[src/rtl/lcd_pattern_gen.sv]
// LCD timing and test-pattern generator.
// Owns the horizontal/vertical counters and produces registered HSYNC/VSYNC/DEN,
// pixel coordinates and 5-6-5 style RGB for one of four test patterns.
// Every output is computed from counter state (h,v) and appears one cycle later,
// so syncs, DEN, coordinates and colour stay mutually aligned.
module lcd_pattern_gen #(
    parameter int H_ACTIVE    = 800,
    parameter int H_FP        = 210,
    parameter int H_SYNC      = 1,
    parameter int H_BP        = 182,
    parameter int V_ACTIVE    = 480,
    parameter int V_FP        = 22,
    parameter int V_SYNC      = 1,
    parameter int V_BP        = 23,
    parameter int R_BITS      = 5,
    parameter int G_BITS      = 6,
    parameter int B_BITS      = 5,
    parameter int CHECK_SHIFT = 5,
    parameter int SCROLL_DX   = 3,
    parameter int SCROLL_DY   = 2
) (
    input  logic              PIXEL_CLK,
    input  logic              RESET,
    input  logic              MODE_NEXT,
    input  logic              SCROLL_EN,
    output logic              HSYNC,
    output logic              VSYNC,
    output logic              DEN,
    output logic [R_BITS-1:0] LCD_R,
    output logic [G_BITS-1:0] LCD_G,
    output logic [B_BITS-1:0] LCD_B,
    output logic [10:0]       XPOS,
    output logic [10:0]       YPOS,
    output logic [1:0]        MODE,
    output logic              FRAME_START
);

    localparam int H_TOTAL   = H_ACTIVE + H_FP + H_SYNC + H_BP;
    localparam int V_TOTAL   = V_ACTIVE + V_FP + V_SYNC + V_BP;
    // A panel narrower than 8 pixels still gets 1-pixel bars rather than zero-width ones.
    localparam int BAR_W_RAW = H_ACTIVE / 8;
    localparam int BAR_W     = (BAR_W_RAW < 1) ? 1 : BAR_W_RAW;

    localparam logic [10:0] H_ACT    = 11'(H_ACTIVE);
    localparam logic [10:0] H_LAST   = 11'(H_TOTAL - 1);
    localparam logic [10:0] HS_START = 11'(H_ACTIVE + H_FP);
    localparam logic [10:0] HS_END   = 11'(H_ACTIVE + H_FP + H_SYNC);
    localparam logic [10:0] V_ACT    = 11'(V_ACTIVE);
    localparam logic [10:0] V_LAST   = 11'(V_TOTAL - 1);
    localparam logic [10:0] VS_START = 11'(V_ACTIVE + V_FP);
    localparam logic [10:0] VS_END   = 11'(V_ACTIVE + V_FP + V_SYNC);
    localparam logic [10:0] BAR_LAST = 11'(BAR_W - 1);
    localparam logic [7:0]  STEP_X   = 8'(SCROLL_DX);
    localparam logic [7:0]  STEP_Y   = 8'(SCROLL_DY);

    typedef enum logic [1:0] {
        MODE_CHECKER = 2'd0,
        MODE_BARS    = 2'd1,
        MODE_RAMP    = 2'd2,
        MODE_WHITE   = 2'd3
    } mode_t;

    logic [10:0] h_q, h_d, v_q, v_d;
    logic [10:0] bar_px_q, bar_px_d;
    logic [3:0]  bar_idx_q, bar_idx_d;
    logic        pending_q, pending_d;
    mode_t       mode_q, mode_d;
    logic [7:0]  offx_q, offx_d, offy_q, offy_d;

    logic              hsync_q, vsync_q, den_q, fs_q;
    logic [R_BITS-1:0] r_q, r_d;
    logic [G_BITS-1:0] g_q, g_d;
    logic [B_BITS-1:0] b_q, b_d;
    logic [10:0]       x_q, y_q;

    logic at_origin;
    logic h_active, v_active, h_sync, v_sync;
    logic [2:0] ox_bits, oy_bits;
    logic [2:0] bar_sel;
    logic       bar_on;

    assign at_origin = (h_q == 11'd0) && (v_q == 11'd0);
    assign h_active  = h_q < H_ACT;
    assign v_active  = v_q < V_ACT;
    assign h_sync    = (h_q >= HS_START) && (h_q < HS_END);
    assign v_sync    = (v_q >= VS_START) && (v_q < VS_END);

    // Raster counters: h wraps each line, v advances on h wrap and wraps each frame.
    always_comb begin
        h_d = h_q + 11'd1;
        v_d = v_q;
        if (h_q == H_LAST) begin
            h_d = 11'd0;
            v_d = (v_q == V_LAST) ? 11'd0 : v_q + 11'd1;
        end
    end

    // Bar position tracked incrementally so no divider is needed; index 8 means past the last bar.
    always_comb begin
        bar_px_d  = bar_px_q;
        bar_idx_d = bar_idx_q;
        if (h_q == H_LAST) begin
            bar_px_d  = 11'd0;
            bar_idx_d = 4'd0;
        end else if (h_active) begin
            if (bar_px_q == BAR_LAST) begin
                bar_px_d = 11'd0;
                if (bar_idx_q != 4'd8) begin
                    bar_idx_d = bar_idx_q + 4'd1;
                end
            end else begin
                bar_px_d = bar_px_q + 11'd1;
            end
        end
    end

    // Frame-boundary controls: the mode request and scroll step are folded in at (0,0)
    // so the frame that starts at this pixel already uses the new values.
    always_comb begin
        mode_d    = mode_q;
        offx_d    = offx_q;
        offy_d    = offy_q;
        pending_d = pending_q | MODE_NEXT;
        if (at_origin) begin
            pending_d = 1'b0;
            if (pending_q || MODE_NEXT) begin
                mode_d = mode_t'(mode_q + 2'd1);
            end
            if (SCROLL_EN) begin
                offx_d = offx_q + STEP_X;
                offy_d = offy_q + STEP_Y;
            end
        end
    end

    assign ox_bits = 3'((h_q + {3'b000, offx_d}) >> CHECK_SHIFT);
    assign oy_bits = 3'((v_q + {3'b000, offy_d}) >> CHECK_SHIFT);
    assign bar_on  = bar_idx_q < 4'd8;
    assign bar_sel = bar_idx_q[2:0];

    // Pixel colour for the current counter position; forced to black outside the visible area.
    always_comb begin
        r_d = '0;
        g_d = '0;
        b_d = '0;
        case (mode_d)
            MODE_CHECKER: begin
                r_d = {R_BITS{ox_bits[0] ^ oy_bits[0]}};
                g_d = {G_BITS{ox_bits[1] ^ oy_bits[1]}};
                b_d = {B_BITS{ox_bits[2] ^ oy_bits[2]}};
            end
            MODE_BARS: begin
                r_d = {R_BITS{bar_on & ~bar_sel[1]}};
                g_d = {G_BITS{bar_on & ~bar_sel[2]}};
                b_d = {B_BITS{bar_on & ~bar_sel[0]}};
            end
            MODE_RAMP: begin
                r_d = h_q[7 -: R_BITS];
                g_d = h_q[7 -: G_BITS];
                b_d = h_q[7 -: B_BITS];
            end
            default: begin
                r_d = '1;
                g_d = '1;
                b_d = '1;
            end
        endcase
        if (!(h_active && v_active)) begin
            r_d = '0;
            g_d = '0;
            b_d = '0;
        end
    end

    // State registers: counters, bar tracker, mode and scroll offsets.
    always_ff @(posedge PIXEL_CLK or posedge RESET) begin
        if (RESET) begin
            h_q       <= 11'd0;
            v_q       <= 11'd0;
            bar_px_q  <= 11'd0;
            bar_idx_q <= 4'd0;
            pending_q <= 1'b0;
            mode_q    <= MODE_CHECKER;
            offx_q    <= 8'd0;
            offy_q    <= 8'd0;
        end else begin
            h_q       <= h_d;
            v_q       <= v_d;
            bar_px_q  <= bar_px_d;
            bar_idx_q <= bar_idx_d;
            pending_q <= pending_d;
            mode_q    <= mode_d;
            offx_q    <= offx_d;
            offy_q    <= offy_d;
        end
    end

    // Output registers, all derived from the same counter state for alignment.
    always_ff @(posedge PIXEL_CLK or posedge RESET) begin
        if (RESET) begin
            hsync_q <= 1'b1;
            vsync_q <= 1'b1;
            den_q   <= 1'b0;
            fs_q    <= 1'b0;
            r_q     <= '0;
            g_q     <= '0;
            b_q     <= '0;
            x_q     <= 11'd0;
            y_q     <= 11'd0;
        end else begin
            hsync_q <= ~h_sync;
            vsync_q <= ~v_sync;
            den_q   <= h_active & v_active;
            fs_q    <= at_origin;
            r_q     <= r_d;
            g_q     <= g_d;
            b_q     <= b_d;
            x_q     <= h_q;
            y_q     <= v_q;
        end
    end

    assign HSYNC       = hsync_q;
    assign VSYNC       = vsync_q;
    assign DEN         = den_q;
    assign FRAME_START = fs_q;
    assign LCD_R       = r_q;
    assign LCD_G       = g_q;
    assign LCD_B       = b_q;
    assign XPOS        = x_q;
    assign YPOS        = y_q;
    assign MODE        = mode_q;

endmodule

[config.mk]
export PLATFORM = asap7
export DESIGN_NAME = lcd_pattern_gen
export DESIGN_NICKNAME = d
export VERILOG_FILES = /design/src/rtl/lcd_pattern_gen.sv
export SDC_FILE = /design/constraint.sdc
export NUM_CORES = 1
export LEC_CHECK = 0
export BUFFER_PORTS_ARGS = -buffer_cell BUFx3_ASAP7_75t_R
export CAP_MARGIN = 5
export CORE_UTILIZATION = 45
export CORNER = BC
export CTS_BUF_LIST = BUFx2_ASAP7_75t_R
export CTS_CLUSTER_SIZE = 8
export DETAILED_ROUTE_END_ITERATION = 7
export PLACE_DENSITY_LB_ADDON = 0.05
export SLEW_MARGIN = 20
export SYNTH_ARGS = -nofsm -noshare
export SYNTH_HDL_FRONTEND = slang
export SYNTH_SLANG_ARGS = --single-unit
[constraint.sdc]
# times in ps, capacitances in fF
create_clock -name PIXEL_CLK -period 610 [get_ports PIXEL_CLK]
set_input_delay 61 -clock PIXEL_CLK [delete_from_list [all_inputs] [get_ports PIXEL_CLK]]
set_output_delay 61 -clock PIXEL_CLK [all_outputs]
set_load 0.5 [all_outputs]
After elaboration in Yosys (flattened, before gate mapping)
Index checks and enable logic that the tools add are counted.
Operators by class
  $add $sub $neg: 9
  $mul: 0
  div/mod/pow operators: 0
  $lt $le $gt $ge: 7
  eq/ne operators: 6
  shift-type cells: 0
  multiplexer cells: 22
  bitwise operators: 13
  reduce and logical (&&, ||, !) cells: 12
Operators with widths (number)
  two-way mux 11 bit: 5
  adder 11 x 1 -> 11 bit (second input constant): 3
  two-way mux 8 bit: 4
  case mux 5 bit (3 select lines): 2
  logical NOT 11 bit: 2
  < comparator 11 x 10 -> 1 bit (second input constant): 2
  < comparator 11 x 9 -> 1 bit (second input constant): 2
  case mux 6 bit (3 select lines): 1
  adder 8 x 2 -> 8 bit (second input constant): 2
  adder 8 bit: 2
  two-way mux 4 bit: 4
  == test 11 x 10 -> 1 bit (second input constant): 1
  == test 11 bit (second input constant): 1
  == test 11 x 7 -> 1 bit (second input constant): 1
  >= comparator 11 x 10 -> 1 bit (second input constant): 1
  >= comparator 11 x 9 -> 1 bit (second input constant): 1
  two-way mux 5 bit: 2
  two-way mux 6 bit: 1
  nonzero test 2 bit: 3
  inverter 1 bit: 5
  adder 4 x 1 -> 4 bit (second input constant): 1
  bitwise AND 1 bit: 4
  logical AND 1 bit: 4
  < comparator 4 bit (second input constant): 1
  other kinds (11): 14
Word-level totals
  register bits: 98
  bits in latches: 0
  bits in writable memories: 0
  bits in read-only memories: 0
  input bits: 4
  output and inout port bits: 44
  memories kept: 0

Logic depth before layout (Yosys ltp)
Gate-level depths: netlist (run 1).
  depth after elaboration: 7
  depth in mapped cells: 13
  depth with buffers taken out: 10

Worst setup path before layout (run 1)
Ideal clock, no wire load.
  kind: input to register
  start: input SCROLL_EN
  end: register b_q[0] (netlist: LCD_B[0])
  arrival: 318.3 ps
  path slack: 276.7 ps
  stages: 11
  cells stage by stage: BUFx2 INVx1 OR5x1 OR4x2 AO222x2 OA211x2 OA211x2 OAI21x1 AO21x1 AND2x4 AND4x2
On the way
  word-level cells in the longest chain between the ends: 6
  elaborated cells on any way between the ends: 9
  those cells by class: add/sub (2); mux (6); bitwise (1)
Ends and longest elaborated chain
  start, declared: RTL line 25  | input logic SCROLL_EN,
  two-way mux 8 bit: RTL line 129  | if (SCROLL_EN) begin
  two-way mux 8 bit: RTL line 124  | if (at_origin) begin
  adder 8 bit, on equally long branches: RTL line 136, 137
  bitwise XOR 1 bit *: RTL line 150  | b_d = {B_BITS{ox_bits[2] ^ oy_bits[2]}};
  case mux 5 bit (3 select lines) *: RTL line 146  | case (mode_d)
  two-way mux 5 bit *: RTL line 168  | if (!(h_active && v_active)) begin
  named net b_d[0]: RTL line 73  | logic [B_BITS-1:0] b_q, b_d;
  end signal, assigned: RTL line 207  | b_q <= '0;
  end signal, assigned: RTL line 217  | b_q <= b_d;
  end, declared: RTL line 73
Mark *: on every way through the listed nets, which the timed path passes. The rest lies on a longest branch.
A chain may end at the register's enable or synchronous reset.

Final worst setup path (run 1)
  start: register h_q[6]
  end: register g_q[0] (netlist: LCD_G[0])
On the way
  word-level cells in the longest chain between the ends: 7
  elaborated cells on any way between the ends: 15
  those cells by class: add/sub (2); order compare (1); eq/ne (2); mux (5); bitwise (1); reduce/logical (4)
Ends and longest elaborated chain
  start, declared: RTL line 63  | logic [10:0] h_q, h_d, v_q, v_d;
  start signal, assigned: RTL line 178  | h_q <= 11'd0;
  start signal, assigned: RTL line 187  | h_q <= h_d;
  logical NOT 11 bit: RTL line 82  | assign at_origin = (h_q == 11'd0) && (v_q == 11'd0);
  logical AND 1 bit: RTL line 82
  two-way mux 8 bit: RTL line 124
  adder 8 bit, on equally long branches: RTL line 136, 137
  bitwise XOR 1 bit: RTL line 149  | g_d = {G_BITS{ox_bits[1] ^ oy_bits[1]}};
  case mux 6 bit (3 select lines): RTL line 146
  two-way mux 6 bit *: RTL line 168
  named net g_d[0]: RTL line 72  | logic [G_BITS-1:0] g_q, g_d;
  end signal, assigned: RTL line 216  | g_q <= g_d;
  end, declared: RTL line 72
Marked as above.

==> impl_metrics.py, run 1 <==
metrics = {
    "floorplan": {
        "die_area_um2": 226,
        "row_count": 47,
        "core_area_um2": 164,
        "ioPinCount": 48,
        "die_width_um": 15.0,
        "die_h_um": 15.0,
        "initial_utilization": 0.465,
    },
    "yosys": {
        "synth.avg_cell_area_um2": 0.150,
        "syn_area_um2": 76.5,
        "yosys.area_share.simple": 0.227,
        "synth-async-reset-ratio": 1.00,
        "synth_cells": 509,
        "ys_types": 46,
        "synth-warning-count": 1,
        "yosys.cell_count.top_type": "DFFASRHQNx1",
        "synth_compound_area_frac": 0.118,
        "synth_comb_area_leader": "simple AND/OR/NAND/NOR gates",
        "synth_xor_area_frac": 0.0974,
        "synthTopCellsByArea": "DFFASRHQNx1, XNOR2x2, INVx1",
        "yosys.area.top_type": "DFFASRHQNx1",
        "ys.flop_type": "DFFASRHQNx1",
        "synth_commonest_cells": "DFFASRHQNx1, INVx1, XNOR2x2",
        "synthAdderAreaFrac": 0.00172,
        "ys_seq_area_frac": 0.481,
        "ys_seq_elements": 97,
        "synth_top_area_frac": 0.481,
    },
    "run": {
        "cap_viol_max_count": 0,
    },
    "detailed_routing": {
        "drc": 0,
        "drtIter0Drc": 147,
        "wl_m2_um": 561,
        "drt-total-wl_mm": 1.35,
        "drt_first_pass_iters": 4,
        "antenna_left": 0,
        "route.m4.wl_um": 80,
        "route.m3.wl_um": 668,
        "vias_per_cell": 6.57,
        "wl_per_cell_um": 1.82,
        "dr_total_vias": 4869,
    },
    "clock_tree": {
        "cts_hold_buffers": 0,
        "postCtsSetupRepairBufs": 0,
        "cts_tree": "built",
        "cts_max_level": 3,
        "clk_pin_slew_ps": 37,
        "clk_latency_ps": 53,
        "cts_root_buf": "BUFx2",
        "cts_resized": 0,
        "clkSinkCount": 97,
        "cts_buffers": 9,
        "clk_path_buf_depth": 2,
    },
    "final_layout": {
        "diodes": 0,
        "stdcell_count": 741,
        "layout-drive-gt1-share": 0.304,
        "nets": 646,
        "n_fill_cell": 880,
        "fin_area_um2": 87.1,
        "area_delta_synth_final_pct": 13.9,
        "finalCoreUtilization": 0.530,
    },
    "timing": {
        "hold_violations": 0,
        "worstMarginPinSlew_ps": 141,
        "setup_ws_ps": 243,
        "fin_tns_setup_ps": 0,
        "drv_slew": 0,
        "fmax_mhz": 2730,
        "finalCritPeriodShare": 0.601,
        "finalCriticalPeriod_ps": 367,
        "fin_skew_ps": 5.14,
        "maxSlewHeadroom": 0.560,
        "rsz0062_at_grt": "false",
        "setup_viol": 0,
    },
    "global_routing": {
        "grt.busiest_layer": "M2",
        "grt_pass1_vias": 4346,
        "grt_max_degree": 58,
        "use_m3": 0.146,
        "grt_pass1_wl_mm": 2.17,
        "use_m4": 0.0172,
        "track_usage": 0.0749,
        "use_m2": 0.178,
        "grt_overflow": 0,
    },
    "min_path": {
        "hp-class": "in2async",
    },
    "placed_design": {
        "dp.cells": 725,
        "place_congestion": 0.545,
        "dpl_cell_area_um2": 85.8,
        "io_buffers": 47,
        "post-dp-hpwl_mm": 1.02,
        "pre_cts_slack_ps": 250,
    },
    "power_and_ir_drop": {
        "p_leak_nw": 46.0,
        "peakVddDrop_v": 0.00109,
        "pwr_density_cell_mw_per_mm2": 3600,
    },
    "run_status": {
        "status": "finished, final reports clean",
    },
    "setup_path": {
        "end_kind": "register",
        "arrival_ps": 406,
        "crit_required_ps": 649,
        "critPathLaunchType": "register",
        "crit_type": "reg2reg",
        "cp_max_fo": 14,
    },
}
==> worst max-delay path: stages (launching register included) <==
cell and delay, ps:
DFFASRHQNx1 80, AND3x1 36, AND3x1 51, AND4x2 34, XNOR2x2 29, XNOR2x2 22, XNOR2x2 21, XNOR2x1 17
XNOR2x1 17, AO21x2 22, OA21x2 19
==> through the flow <==
step / power, mW / hold WS [ps]
after global routing: 0.325 / 25.6
after global placement: 0.200 / 45.2
after floorplan: 0.194 / 42.2
after CTS: 0.316 / 26.0
final: 0.313 / 24.8
after detailed placement: 0.200 / 44.7
==> power breakdown <==
part / total, mW / internal, mW / switching, mW / leakage (nW)
clock network: 0.118 / 0.0297 / 0.0886 / 0.897
registers: 0.165 / 0.164 / 0.00181 / 10.8
logic: 0.0297 / 0.0114 / 0.0183 / 34.3
total: 0.313 / 0.205 / 0.109 / 46.0
==> cells by family (layout without fill, tap and decap cells) <==
| group | Yosys count | count (layout) |
|---|---|---|
| AOI/OAI and AO/OA | 73 | 73 |
| xor gates and xnor gates | 46 | 46 |
| adders and majority gates | 1 | 1 |
| buffers and inverters | 110 | 152 |
| DFF | 97 | 97 |
| other | 1 | 97 |
| and+or+nand+nor | 181 | 181 |
==> final timing paths <==
path,start,end,slack (ps),depth (start not counted)
worst max-delay path,h_q[6],LCD_G[0],243,10
worst max register to register,h_q[6],LCD_G[0],243,10
min in group PIXEL_CLK,MODE_NEXT,pending_q,31,4
worst min register to register,offy_q[2],offy_q[2],44,1
max in group asynchronous,RESET,VSYNC,461,3
worst min-delay path,RESET,XPOS[3],25,2
==> metal layers <==
| layer | part of all wire | up-vias |
|---|---|---|
| M1 | - | 1849 |
| M2 | 0.42 | 2789 |
| M3 | 0.50 | 191 |
| M4 | 0.059 | 40 |
| M5 | 0.027 | 0 |
| M6 | 0 | 0 |
| M7 | 0 | - |
==> cell type report <==
cell class	count	area (um2)	area share
Tap cell	94	2.74	0.0315
Tie cell	97	4.24	0.0487
Clock inverter	7	0.656	0.00753
Multi-Input combinational cell	301	33.9	0.389
Sequential cell	97	36.8	0.422
Clock buffer	9	0.656	0.00753
Inverter	88	3.86	0.0444
Timing Repair Buffer	48	4.26	0.0489
==> placed cells by master (no fill, tap or decap), drive strengths merged, types with 8 or more instances in the layout <==
cell	count
AND2	26
AND3	29
AND4	19
AND5	10
AO21	14
BUF	57
DFFASRHQN	97
INV	95
NAND2	18
NOR2	14
OA21	22
OAI21	8
OR2	16
OR3	29
OR4	14
TIEHI	97
XNOR2	38
XOR2	8
==> flip-flops by register name (all words and copies together), names as in the netlist, 2 cells and up <==
| name | flops |
|---|---|
| XPOS | 11 |
| MODE | 2 |
| YPOS | 11 |
| LCD_B | 5 |
| offy_q | 7 |
| LCD_R | 5 |
| v_q | 11 |
| h_q | 11 |
| bar_idx_q | 4 |
| LCD_G | 6 |
| bar_px_q | 11 |
| offx_q | 8 |
Note: power is estimated with default switching activity, not from simulation.
==> run 2, diff against run 1 <==
==> constraint.sdc (replaced) <==
# times in ps, capacitances in fF
create_clock -name PIXEL_CLK -period 305 [get_ports PIXEL_CLK]
set_input_delay 30.5 -clock PIXEL_CLK [delete_from_list [all_inputs] [get_ports PIXEL_CLK]]
set_output_delay 30.5 -clock PIXEL_CLK [all_outputs]
set_load 0.5 [all_outputs]
==> impl_metrics.py, run 2 (synthesis results as in run 1) <==
metrics = {
    "detailed_routing": {
        "wl_per_cell_um": 1.80,
        "route.m3.wl_um": 716,
        "drtIter0Drc": 170,
        "wl_m2_um": 589,
        "antenna_left": 0,
        "dr.max_layer_used": "M5",
        "vias_per_cell": 6.41,
        "drt-total-wl_mm": 1.44,
        "drt_first_pass_iters": 3,
        "route.m4.wl_um": 103,
        "drc": 0,
        "dr_total_vias": 5124,
    },
    "floorplan": {
        "core_area_um2": 164,
        "die_area_um2": 226,
        "initial_utilization": 0.465,
        "die_h_um": 15.0,
        "row_count": 47,
        "ioPinCount": 48,
        "die_width_um": 15.0,
    },
    "clock_tree": {
        "clk_path_buf_depth": 2,
        "clkSinkCount": 97,
        "clk_latency_ps": 52,
        "cts_tree": "built",
        "clk_pin_slew_ps": 34,
        "cts_buffers": 9,
        "cts_max_level": 3,
        "cts_root_buf": "BUFx2",
    },
    "timing": {
        "setup_viol": 15,
        "fmax_mhz": 3230,
        "finalCritPeriodShare": 1.02,
        "fin_skew_ps": 5.58,
        "worstMarginPinSlew_ps": 112,
        "drv_slew": 0,
        "setup_ws_ps": -5.04,
        "hold_violations": 0,
        "rsz0062_at_grt": "true",
        "finalCriticalPeriod_ps": 310,
        "maxSlewHeadroom": 0.650,
    },
    "power_and_ir_drop": {
        "power_switching_mw": 0.205,
        "seqPwrFrac": 0.538,
        "pwr-share-comb": 0.105,
        "p_int_mw": 0.408,
        "p_sw_frac": 0.335,
        "peakVddDrop_v": 0.00205,
        "pwr_density_cell_mw_per_mm2": 6600,
        "p_clk_frac": 0.357,
        "p_leak_nw": 54.1,
    },
    "global_routing": {
        "grt_overflow": 0,
        "grt_pass1_wl_mm": 2.34,
        "track_usage": 0.0799,
        "grt_pass1_vias": 4744,
        "grt_max_degree": 52,
    },
    "setup_path": {
        "arrival_ps": 347,
        "rr_startpoint": "v_q[4]",
        "path_cells": "AND4x2 -> AND5x2 -> AND4x2 -> XNOR2x2 -> XNOR2x2 -> XNOR2x2 -> XNOR2x1 -> XNOR2x1 -> AO21x2 -> OA21x2",
        "cp_slowest_cell": "DFFASRHQNx1",
        "critPathMaxStageDelay_ps": 49,
        "end_kind": "register",
        "critPathLaunchType": "register",
        "cp_max_fo": 7,
        "critical_path.most_common_cell": "XNOR2x2",
        "r2r_slack_ps": -5,
        "crit_required_ps": 342,
        "crit_type": "reg2reg",
        "cp-startpoint": "v_q[4]",
    },
    "run_status": {
        "status": "finished, violations left",
        "violations": "setup timing",
    },
    "placed_design": {
        "place_congestion": 0.554,
        "post-dp-hpwl_mm": 1.10,
        "dpl_cell_area_um2": 90.6,
        "io_buffers": 47,
    },
    "run": {
        "cap_viol_max_count": 0,
    },
    "final_layout": {
        "n_fill_cell": 918,
        "fin_area_um2": 92.9,
        "layout_commonest_cell": "BUFx3",
        "area_delta_synth_final_pct": 21.5,
        "layout-drive-gt1-share": 0.373,
        "final_cell_mix": "BUFx3, DFFASRHQNx1, TIEHIx1, INVx1, XNOR2x2",
        "diodes": 0,
        "nets": 705,
        "finalCoreUtilization": 0.565,
    },
    "min_path": {
        "hp-class": "in2async",
    },
}
==> run 2: repair_timing <==
action / in CTS / in global routing
pin swaps: 10 / 6
setup buffers: 3 / 5
endpoints found under the hold margin: 30 / 0
endpoints found under the setup margin: 17 / 17
hold buffers: 2 / 0
resized for setup: 4 / 0
==> run 2: layer usage <==
layer | vias up | GRT usage
M7 | - | 0
M6 | 0 | 0
M5 | 0 | 0.0177
M4 | 31 | 0.0214
M3 | 214 | 0.161
M2 | 2912 | 0.191
M1 | 1967 | -
==> run 2: final timing paths <==
check | to | cells after the start
worst max-delay path | LCD_G[0] | 10
worst max register to register | LCD_G[0] | 10
worst min-delay path | XPOS[7] | 3
worst min register to register | offy_q[2] | 1
max in group asynchronous | v_q[8] | 4
min in group PIXEL_CLK | pending_q | 5
==> run 2: final cells by class <==
| class | count | area (um2) | area share |
|---|---|---|---|
| Sequential cell | 97 | 36.8 | 0.396 |
| Multi-Input combinational cell | 301 | 34.5 | 0.371 |
| Timing Repair Buffer | 107 | 9.62 | 0.104 |
| Tie cell | 97 | 4.24 | 0.0457 |
| Inverter | 88 | 3.86 | 0.0416 |
| Tap cell | 94 | 2.74 | 0.0295 |
| Clock buffer | 10 | 0.729 | 0.00785 |
| Clock inverter | 6 | 0.437 | 0.00471 |
==> run 2: power groups by stage <==
stage / registers (mW) / clock network, mW / logic (mW)
finish: 0.330 / 0.219 / 0.0646
global route: 0.330 / 0.238 / 0.0688
CTS: 0.330 / 0.224 / 0.0648
detailed placement: 0.340 / 0 / 0.0642
global placement: 0.340 / 0 / 0.0637
floorplan: 0.342 / 0 / 0.0466
==> run 2: critical path: cells and delay by family, from the launching register on <==
kind,cells,cell delay [ps]
AO/OA/AOI/OAI,2,40
flip-flops,1,49
XOR/XNOR,5,108
AND/OR/NAND/NOR,3,97
==> run 2: per-stage QoR <==
stage | setup WS [ps] | std cells | power (mW) | hold WS [ps] | TNS [ps]
final | -5.04 | 800 | 0.613 | 4.21 | -46.5
after global routing | -13.4 | 800 | 0.637 | 1.40 | -180
after CTS | -3.70 | 795 | 0.619 | 5.91 | -34.2
after detailed placement | -4.21 | 774 | 0.404 | 45.2 | -38.8
after global placement | -1.65 | 774 | 0.404 | 44.5 | -8.95
after floorplan | -10.8 | 605 | 0.389 | 42.2 | -115
==> run 3, diff against run 2 <==
==> constraint.sdc (replaced) <==
# times in ps, capacitances in fF
create_clock -name PIXEL_CLK -period 310 [get_ports PIXEL_CLK]
set_input_delay 31 -clock PIXEL_CLK [delete_from_list [all_inputs] [get_ports PIXEL_CLK]]
set_output_delay 31 -clock PIXEL_CLK [all_outputs]
set_load 0.5 [all_outputs]
==> impl_metrics.py, run 3 (synthesis results as in run 1) <==
metrics = {
    "run_status": {
        "status": "finished, violations left",
        "violations": "setup timing",
    },
    "detailed_routing": {
        "dr_total_vias": 5169,
        "vias_per_cell": 6.43,
        "dr.max_layer_used": "M5",
        "drc": 0,
        "drt-total-wl_mm": 1.47,
        "drt_first_pass_iters": 4,
        "wl_m2_um": 576,
        "route.m4.wl_um": 97,
        "route.m3.wl_um": 764,
        "wl_per_cell_um": 1.82,
        "antenna_left": 0,
        "drtIter0Drc": 180,
    },
    "clock_tree": {
        "cts_max_level": 3,
        "clk_path_buf_depth": 2,
        "clk_latency_ps": 51,
        "cts_tree": "built",
        "clkSinkCount": 97,
        "clk_pin_slew_ps": 34,
        "cts_buffers": 9,
        "cts_root_buf": "BUFx2",
    },
    "power_and_ir_drop": {
        "peakVddDrop_v": 0.00210,
        "p_sw_frac": 0.334,
        "p_clk_frac": 0.356,
        "pwr_density_cell_mw_per_mm2": 6430,
        "p_leak_nw": 54.9,
        "p_int_mw": 0.401,
        "pwr-share-comb": 0.106,
        "power_switching_mw": 0.201,
        "seqPwrFrac": 0.539,
    },
    "setup_path": {
        "cp-startpoint": "h_q[8]",
        "arrival_ps": 353,
        "cp_slowest_cell": "DFFASRHQNx1",
        "critPathMaxStageDelay_ps": 48,
        "path_cells": "AND4x2 -> NAND2x1 -> OR4x2 -> AO222x2 -> OA211x2 -> OA211x2 -> OAI21x1 -> AO21x1 -> AND2x4 -> AND4x2",
        "rr_startpoint": "h_q[8]",
        "end_kind": "register",
        "crit_type": "reg2reg",
        "critPathLaunchType": "register",
        "cp_max_fo": 7,
        "crit_required_ps": 348,
    },
    "final_layout": {
        "layout_commonest_cell": "BUFx3",
        "layout-drive-gt1-share": 0.382,
        "diodes": 0,
        "n_fill_cell": 873,
        "nets": 709,
        "final_cell_mix": "BUFx3, DFFASRHQNx1, TIEHIx1, INVx1, XNOR2x2",
        "area_delta_synth_final_pct": 22.6,
        "stdcell_count": 804,
    },
    "min_path": {
        "hp-class": "in2reg",
        "hp-start": "MODE_NEXT",
    },
    "floorplan": {
        "initial_utilization": 0.465,
        "row_count": 47,
        "die_width_um": 15.0,
        "die_area_um2": 226,
        "ioPinCount": 48,
        "die_h_um": 15.0,
        "core_area_um2": 164,
    },
    "placed_design": {
        "dp.cells": 778,
        "io_buffers": 47,
        "post-dp-hpwl_mm": 1.12,
        "place_congestion": 0.561,
    },
    "timing": {
        "finalCriticalPeriod_ps": 315,
        "worstMarginPinSlew_ps": 130,
        "drv_slew": 0,
        "setup_viol": 10,
        "setup_ws_ps": -5.01,
        "maxSlewHeadroom": 0.595,
        "hold_slack_ps": 3.09,
        "fin_skew_ps": 5.03,
        "fmax_mhz": 3170,
        "hold_violations": 0,
        "rsz0062_at_grt": "true",
        "finalCritPeriodShare": 1.02,
    },
    "global_routing": {
        "grt_pass1_wl_mm": 2.33,
        "track_usage": 0.0802,
        "grt_pass1_vias": 4698,
        "grt_max_degree": 40,
        "grt_overflow": 0,
    },
    "run": {
        "cap_viol_max_count": 0,
    },
}
run 3: cell count changes in the layout (fill, tap and decap cells not counted), sizes merged:
| cell | previous run | this run |
|---|---|---|
| BUF | 117 | 121 |
run 3: cell type report:
cell class | instances | area (um2) | area share
Tie cell | 97 | 4.24 | 0.0453
Clock buffer | 10 | 0.729 | 0.00778
Clock inverter | 6 | 0.437 | 0.00467
Inverter | 88 | 3.86 | 0.0412
Multi-Input combinational cell | 301 | 34.9 | 0.373
Timing Repair Buffer | 111 | 9.99 | 0.107
Sequential cell | 97 | 36.8 | 0.392
Tap cell | 94 | 2.74 | 0.0292
run 3: stage by stage:
step	worst slack [ps]	TNS, ps	power, mW	util	area [um2]
floorplan	-5.83	-39.3	0.382	-	81.0
global placement	3.10	0	0.397	0.551	90.7
detailed placement	1.05	0	0.397	0.551	90.7
CTS	-4.66	-16.2	0.607	0.560	92.1
global route	-13.8	-121	0.624	0.570	93.7
finish	-5.01	-29.0	0.603	0.570	93.7
run 3: routing by layer:
layer	GRT usage	up-vias
M4	0.0231	31
M3	0.168	210
M1	-	1975
M6	0	0
M5	0.0179	0
M7	0	-
M2	0.181	2953
run 3: final timing paths:
path	slack, ps	depth (start not counted)	to
max	-5	10	LCD_B[0]
min	3	4	pending_q
max reg2reg	-5	10	LCD_B[0]
min reg2reg	44	1	offy_q[2]
max in group asynchronous	230	4	XPOS[10]
min in group asynchronous	10	3	h_q[3]
run 3: power by group through the flow:
stage	combinational, mW	clock (mW)	sequential [mW]
2_1_floorplan	0.0459	0	0.337
3_3_place_gp	0.0620	0	0.335
3_5_place_dp	0.0625	0	0.335
4_1_cts	0.0626	0.220	0.325
5_1_grt	0.0677	0.231	0.325
6_report	0.0636	0.214	0.324
run 3: repair_timing:
action	CTS	global route
pin swaps	8	23
endpoints found under the hold margin	0	2
hold buffers	0	1
setup buffers	1	8
resized for setup	4	9
setup endpoints to repair	15	17
run 3: worst max-delay path: cells and delay by family (launching register included):
| family | cells | cell delay [ps] |
|---|---|---|
| AND/OR/NAND/NOR | 5 | 131 |
| AO/OA/AOI/OAI | 5 | 118 |
| flip-flops | 1 | 48 |
